[src/rtl/tqvp_htfab_color_vga.sv]
// tqvp_htfab_color_vga
//   Colour VGA peripheral for the TinyQV bus. Holds a BPP-bit-per-pixel
//   framebuffer reached through an auto-incrementing indirect port, a 4-entry
//   palette, a sync generator, a double-buffered line buffer and a vblank
//   interrupt with explicit clear.
// Ports
//   clk, rst        system clock, synchronous active-high reset
//   address         register byte address (0x00 CTRL, 0x04 STATUS, 0x08 PALETTE,
//                   0x0C FB_ADDR, 0x10 FB_DATA)
//   data_in         write data
//   data_write_n    11 none, 00 8b, 01 16b, 10 32b
//   data_read_n     11 none, otherwise read request
//   data_out        read data, valid while data_ready, else 0
//   data_ready      one-cycle read completion strobe
//   uo_out          {hsync, B0, G0, R0, vsync, B1, G1, R1}, registered
//   user_interrupt  vblank flag gated by CTRL[1]
module tqvp_htfab_color_vga #(
    parameter int COLS        = 32,
    parameter int ROWS        = 16,
    parameter int BPP         = 2,
    parameter int CLK_PER_PIX = 48,
    parameter int LINE_REP    = 30,
    parameter int H_ACTIVE    = 1536,
    parameter int H_FP        = 64,
    parameter int H_SYNC      = 240,
    parameter int H_BP        = 192,
    parameter int V_ACTIVE    = 480,
    parameter int V_FP        = 10,
    parameter int V_SYNC      = 2,
    parameter int V_BP        = 33
) (
    input  logic        clk,
    input  logic        rst,
    input  logic [5:0]  address,
    input  logic [31:0] data_in,
    input  logic [1:0]  data_write_n,
    input  logic [1:0]  data_read_n,
    output logic [31:0] data_out,
    output logic        data_ready,
    output logic [7:0]  uo_out,
    output logic        user_interrupt
);
    localparam int H_TOTAL = H_ACTIVE + H_FP + H_SYNC + H_BP;
    localparam int V_TOTAL = V_ACTIVE + V_FP + V_SYNC + V_BP;
    localparam int RW      = COLS * BPP / 32;
    localparam int WORDS   = RW * ROWS;
    localparam int LB_W    = RW * 32;
    localparam int HW      = $clog2(H_TOTAL);
    localparam int VW      = $clog2(V_TOTAL);
    localparam int AW      = (WORDS > 1) ? $clog2(WORDS) : 1;
    localparam int CW      = (COLS > 1) ? $clog2(COLS) : 1;
    localparam int PW      = (CLK_PER_PIX > 1) ? $clog2(CLK_PER_PIX) : 1;
    localparam int LW      = (LINE_REP > 1) ? $clog2(LINE_REP) : 1;
    localparam int RWW     = $clog2(ROWS + 1);

    logic [HW-1:0]   r_hcount;
    logic [VW-1:0]   r_vcount;
    logic [PW-1:0]   r_psub;
    logic [CW-1:0]   r_pcol;
    logic [LW-1:0]   r_vsub;
    logic [RWW-1:0]  r_vrow;
    logic [1:0]      r_ctrl;
    logic [31:0]     r_palette;
    logic [AW-1:0]   r_fb_addr;
    logic            r_flag;
    logic            r_rd_d;
    logic            r_ready;
    logic [31:0]     r_data_out;
    logic [7:0]      r_uo;
    logic [LB_W-1:0] r_shadow;
    logic [LB_W-1:0] r_disp;
    logic [31:0]     r_fb [WORDS];

    logic            w_wr, w_rd, w_rd_go, w_fb_wr, w_fb_rd;
    logic            w_line_end, w_active, w_in_vblank, w_hsync, w_vsync;
    logic            w_fetch_en, w_flag_set;
    logic [HW-1:0]   w_fetch_k;
    logic [RWW-1:0]  w_next_row;
    logic [AW-1:0]   w_fetch_addr, w_addr_inc;
    logic [31:0]     w_fetch_word, w_cpu_word, w_rdata;
    logic [BPP-1:0]  w_index;
    logic [5:0]      w_colour;

    assign w_wr        = data_write_n != 2'b11;
    assign w_rd        = data_read_n != 2'b11;
    // A held request is accepted only on its first cycle.
    assign w_rd_go     = w_rd && !r_rd_d;
    assign w_fb_wr     = data_write_n == 2'b10 && address == 6'h10;
    assign w_fb_rd     = w_rd_go && address == 6'h10;
    assign w_addr_inc  = (r_fb_addr == AW'(WORDS - 1)) ? '0 : r_fb_addr + 1'b1;

    assign w_line_end  = r_hcount == HW'(H_TOTAL - 1);
    assign w_active    = r_hcount < HW'(H_ACTIVE) && r_vcount < VW'(V_ACTIVE);
    assign w_in_vblank = r_vcount >= VW'(V_ACTIVE);
    assign w_hsync     = !(r_hcount >= HW'(H_ACTIVE + H_FP) && r_hcount < HW'(H_ACTIVE + H_FP + H_SYNC));
    assign w_vsync     = !(r_vcount >= VW'(V_ACTIVE + V_FP) && r_vcount < VW'(V_ACTIVE + V_FP + V_SYNC));
    assign w_flag_set  = r_hcount == '0 && r_vcount == VW'(V_ACTIVE);

    // Row shown on the next scanline; past the last row (blanking) fetch row 0.
    always_comb begin
        if (r_vcount == VW'(V_TOTAL - 1))
            w_next_row = '0;
        else if (r_vsub == LW'(LINE_REP - 1))
            w_next_row = r_vrow + 1'b1;
        else
            w_next_row = r_vrow;
        if (w_next_row >= RWW'(ROWS))
            w_next_row = '0;
    end

    assign w_fetch_en   = r_hcount >= HW'(H_ACTIVE) && r_hcount < HW'(H_ACTIVE + RW);
    assign w_fetch_k    = r_hcount - HW'(H_ACTIVE);
    assign w_fetch_addr = AW'(32'(w_next_row) * RW + 32'(w_fetch_k));
    assign w_fetch_word = r_fb[w_fetch_addr];
    assign w_cpu_word   = r_fb[r_fb_addr];

    assign w_index  = r_disp[32'(r_pcol) * BPP +: BPP];
    assign w_colour = (w_active && r_ctrl[0]) ? r_palette[32'(w_index) * 8 +: 6] : '0;

    always_comb begin
        w_rdata = '0;
        case (address)
            6'h00: w_rdata = {30'b0, r_ctrl};
            6'h04: w_rdata = {6'b0, 10'(r_vcount), 14'b0, w_in_vblank, r_flag};
            6'h08: w_rdata = r_palette;
            6'h0C: w_rdata = 32'(r_fb_addr);
            6'h10: w_rdata = w_cpu_word;
            default: w_rdata = '0;
        endcase
    end

    always_ff @(posedge clk) begin
        if (rst) begin
            r_hcount   <= '0;
            r_vcount   <= '0;
            r_psub     <= '0;
            r_pcol     <= '0;
            r_vsub     <= '0;
            r_vrow     <= '0;
            r_ctrl     <= 2'b01;
            r_palette  <= 32'h0C30_3F00;
            r_fb_addr  <= '0;
            r_flag     <= 1'b0;
            r_rd_d     <= 1'b0;
            r_ready    <= 1'b0;
            r_data_out <= '0;
            r_uo       <= 8'h88;
            r_shadow   <= '0;
            r_disp     <= '0;
        end else begin
            if (w_line_end) begin
                r_hcount <= '0;
                r_psub   <= '0;
                r_pcol   <= '0;
                r_disp   <= r_shadow;
                if (r_vcount == VW'(V_TOTAL - 1)) begin
                    r_vcount <= '0;
                    r_vsub   <= '0;
                    r_vrow   <= '0;
                end else begin
                    r_vcount <= r_vcount + 1'b1;
                    if (r_vsub == LW'(LINE_REP - 1)) begin
                        r_vsub <= '0;
                        if (r_vrow != RWW'(ROWS - 1))
                            r_vrow <= r_vrow + 1'b1;
                    end else begin
                        r_vsub <= r_vsub + 1'b1;
                    end
                end
            end else begin
                r_hcount <= r_hcount + 1'b1;
                // Column advances every CLK_PER_PIX cycles, holding at the last column.
                if (r_psub == PW'(CLK_PER_PIX - 1)) begin
                    r_psub <= '0;
                    if (r_pcol != CW'(COLS - 1))
                        r_pcol <= r_pcol + 1'b1;
                end else begin
                    r_psub <= r_psub + 1'b1;
                end
            end

            for (int unsigned k = 0; k < RW; k++)
                if (w_fetch_en && w_fetch_k == HW'(k))
                    r_shadow[k*32 +: 32] <= w_fetch_word;

            r_uo <= {w_hsync, w_colour[0], w_colour[2], w_colour[4],
                     w_vsync, w_colour[1], w_colour[3], w_colour[5]};

            if (w_wr && address == 6'h00) r_ctrl <= data_in[1:0];
            if (w_wr && address == 6'h08) r_palette <= data_in;
            if (w_wr && address == 6'h0C)
                r_fb_addr <= AW'(data_in % 32'(WORDS));
            else if (w_fb_wr || w_fb_rd)
                r_fb_addr <= w_addr_inc;

            // Set has priority over a simultaneous clear.
            if (w_flag_set)
                r_flag <= 1'b1;
            else if (w_wr && address == 6'h04 && data_in[0])
                r_flag <= 1'b0;

            r_rd_d     <= w_rd;
            r_ready    <= w_rd_go;
            r_data_out <= w_rd_go ? w_rdata : '0;
        end
    end

    // Framebuffer contents are deliberately not reset.
    always_ff @(posedge clk) begin
        if (!rst && w_fb_wr)
            r_fb[r_fb_addr] <= data_in;
    end

    assign data_out       = r_data_out;
    assign data_ready     = r_ready;
    assign uo_out         = r_uo;
    assign user_interrupt = r_flag & r_ctrl[1];
endmodule

[config.mk]
export PLATFORM = ihp-sg13g2
export DESIGN_NAME = tqvp_htfab_color_vga
export DESIGN_NICKNAME = d
export VERILOG_FILES = /design/src/rtl/tqvp_htfab_color_vga.sv
export SDC_FILE = /design/constraint.sdc
export NUM_CORES = 2
export LEC_CHECK = 0
export ABC_CLOCK_PERIOD_IN_PS = 6140
export BUFFER_PORTS_ARGS = -buffer_cell sg13g2_buf_1
export CAP_MARGIN = 40
export CORE_ASPECT_RATIO = 0.7
export CORE_MARGIN = 20
export CORE_UTILIZATION = 55
export CTS_CLUSTER_SIZE = 6
export DETAILED_ROUTE_END_ITERATION = 7
export GPL_ROUTABILITY_DRIVEN = 1
export PLACE_DENSITY = 0.74
export SYNTH_ARGS = -nofsm -noshare
export SYNTH_HDL_FRONTEND = slang
export SYNTH_SLANG_ARGS = --single-unit
[constraint.sdc]
create_clock -name clk -period 6.14 [get_ports clk]
set_input_delay 0.614 -clock clk [delete_from_list [all_inputs] [get_ports clk]]
set_output_delay 0.614 -clock clk [all_outputs]
set_load 0.005 [all_outputs]
==> results.md <==
* Status: finished, violations left
* Failing checks: fanout limit
* Post-synthesis compound-gate area fraction at 0.0195
* TritonRoute pass-1 iters at 5
* Worst Reg-to-Reg Cells at 11
* Worst R2R End: r_shadow[42]
* Dpl cells at 6,067
* Post-Syn Area per Cell at 26.2 um2
* Clk Latency, worst-skew pair at 0.45 ns
* Fmax at 258 MHz
* DRC marker count from the first detailed-route iteration at 2,374
* Number of CTS-inserted buffers at 263
* Worst EP required at 6.43 ns
* FP Rows at 103
* #FFs+latches synth at 1,281
* Die X at 603 um
* Final Cycle Share at 0.630
* Initial Util at 0.557
* Yosys top cell by area: dfrbpq_1
* Post-synthesis mux area share at 0.366
* Synth top area share at 0.514
* Count of buffers from port buffering at 85
* Slew Viols, Final at 0
* HPWL after DPL at 212 mm
* Share of cells above drive strength 1 at 0.0533
* I/O Pins at 86
* Total of max-cap violations at 0
* Kind of critical path: reg2reg
* Initial antenna violation count at 2
* Root buf cell: buf_16
* Clk sinks at 1,281
* DRC violations left at 0
* Seq/Total Area, Yosys at 0.514
* Clock Skew at 0.0213 ns
* Die Ht at 434 um
* Vias/cell at 6.79
* # Post-CTS Setup Buffers at 0
* Hold depth at 2
* CP Max Fanout at 8
* Min Tclk post-route at 3.87 ns
* Tapcell Cnt at 0
* Finished Layout Cells at 6,344
* Htree depth at 5
* Max-fanout violation count at 1
* All-layer global routing usage at 0.135
* Most used flip-flop cell after synthesis: dfrbpq_1
* Global-route wire length before repair at 399 mm
* Most area-consuming cells after synthesis: dfrbpq_1, mux4_1, mux2_1, buf_1, nand2_1
* Hold Crit Start: r_shadow[40]
* Commonest cells in the netlist: dfrbpq_1, mux2_1, mux4_1
* ANT nets after route at 0
* Synthesized area at 122,000 um2
* Setup TNS Final at 0 ns
* CTS tree: built
* CTS Hold Bufs at 0
* Count of cell types in the netlist at 35
* Worst min path class: reg2reg
* Clock transition at path regs at 0.02 ns
* Gate Count Post-Synth at 4,657
* Final Hold Violating Endpoints at 0
* Max-slew headroom at 0.450
* Syn. warnings at 1
* Worst Hold End: r_shadow[40]
* Vias in the first global route at 45,539
* Total congestion overflow at 0
* Largest net degree at the start of global routing at 17
* Arr. time, crit path at 4.16 ns
* Power Dens Cells at 150 nW/um2
* Post_cts resized at 0
* Pin slew with the least headroom to its limit at 1.38 ns
* Startpoint types: register
* Final setup violation count at 0
* Routed WL per cell at 44.2 um
* DRT Wirelength at 281 mm
* Reg2reg start: r_vsub[0]
* Leak pwr at 5.77 uW
* Layout net count at 6,376
* RSZ-0062 raised after global routing: false
* Largest family of logic cells by synthesized area: multiplexers
* Core area at 219,000 um2
* Worst setup EP type: register
* Reg2reg setup slack at 2.27 ns
* Peak supply drop at 6.27 mV
* Most common cell in the synthesized netlist: dfrbpq_1
* Die footprint at 262,000 um2
* RD Place Congestion at 0.506
* Simple-Gate Fraction of Synth Area at 0.0494
* Area delta synth->final at 17.4%
* Vias at 43,082
* Xor/xnor share of the synthesized area at 0.00439
* Clock tree buffer depth at 4
==> cell type report <==
class | count | area, um2
Fill cell | 9402 | 75800
Sequential cell | 1281 | 62800
Multi-Input combinational cell | 2788 | 53700
Clock buffer | 274 | 12400
Tie cell | 1281 | 9300
Timing Repair Buffer | 701 | 5120
Inverter | 16 | 87.1
Antenna cell | 3 | 16.3
==> worst max-delay path: stages, from the launching register on <==
cell and delay (ns):
dfrbpq_1 0.22, nand3b_1 0.34, or2_1 0.21, a221oi_1 0.30
and3_1 0.24, xnor2_1 0.10, a221oi_1 1.07, buf_1 0.46
buf_1 0.34, nor3_2 0.10, or4_1 0.23, o21ai_1 0.10
==> where the power goes <==
group          internal [uW]  switching, uW  total, uW
Clock                   6460           2930       9390
Combinational            404            404        809
Sequential             11300           13.4      11300
Total                  18200           3350      21500
==> cells by family (layout without fill, tap and decap cells) <==
group | after synthesis | after routing
buffers and inverters | 587 | 991
DFF | 1281 | 1281
and+or+nand+nor | 694 | 694
muxes | 1807 | 1807
other | 1 | 1284
AOI/OAI and AO/OA | 250 | 250
xor gates and xnor gates | 37 | 37
==> worst max path at each step <==
stage,cells past startpoint,from,slack [ns],end
after floorplan,11,address[0],4.15,r_palette[10]
after global placement,11,r_vsub[0],2.52,r_shadow[14]
after detailed placement,11,r_vsub[0],2.40,r_shadow[46]
after CTS,11,r_vsub[0],2.34,r_shadow[11]
after global routing,11,r_vsub[0],2.07,r_shadow[50]
final,11,r_vsub[0],2.27,r_shadow[42]
==> per-layer routing <==
| metal | GRT usage | vias up | wire (um) |
|---|---|---|---|
| Metal1 | - | 21088 | - |
| Metal5 | 0.000231 | - | 267 |
| Metal3 | 0.251 | 1031 | 143000 |
| Metal2 | 0.287 | 20938 | 129000 |
| Metal4 | 0.00322 | 25 | 8740 |
==> metrics by stage <==
stage	util	area [um2]	hold slack [ns]	power (uW)	setup slack [ns]
after floorplan	-	131000	0.240	12100	4.15
after global placement	0.598	131000	0.272	12200	2.52
after detailed placement	0.598	131000	0.277	12200	2.40
after CTS	0.654	143000	0.253	21500	2.34
after global routing	0.654	143000	0.286	21900	2.07
final	0.654	143000	0.285	21500	2.27
==> sequential cells by signal, summed over array words and instances (netlist names), named ones only <==
name        count
r_fb         1024
data_ready      1
r_disp         64
r_vsub          5
r_flag          1
r_fb_addr       5
r_rd_d          1
r_palette      32
r_vcount       10
r_pcol          5
uo_out          8
r_psub          6
data_out       32
r_ctrl          2
r_vrow          5
r_shadow       64
r_hcount       11
==> placed cells by master, fill, tap and decap left out, drive strengths merged <==
master	synthesis	routed
a21oi	118	118
and2	10	10
mux2	1206	1206
nand2b	10	10
nand2	303	303
xnor2	19	19
nor2b	20	20
inv	16	16
tiehi	1	1281
a21o	2	2
mux4	601	601
xor2	18	18
nand3b	3	3
nand3	22	22
dfrbpq	1281	1281
o21ai	89	89
and3	3	3
nor4	7	7
nand4	13	13
nor3	86	86
a221oi	8	8
nor2	165	165
or4	34	34
antennanp	0	3
or3	1	1
a22oi	33	33
or2	17	17
buf	571	975
No activity file was read; power rests on OpenSTA's default activity.
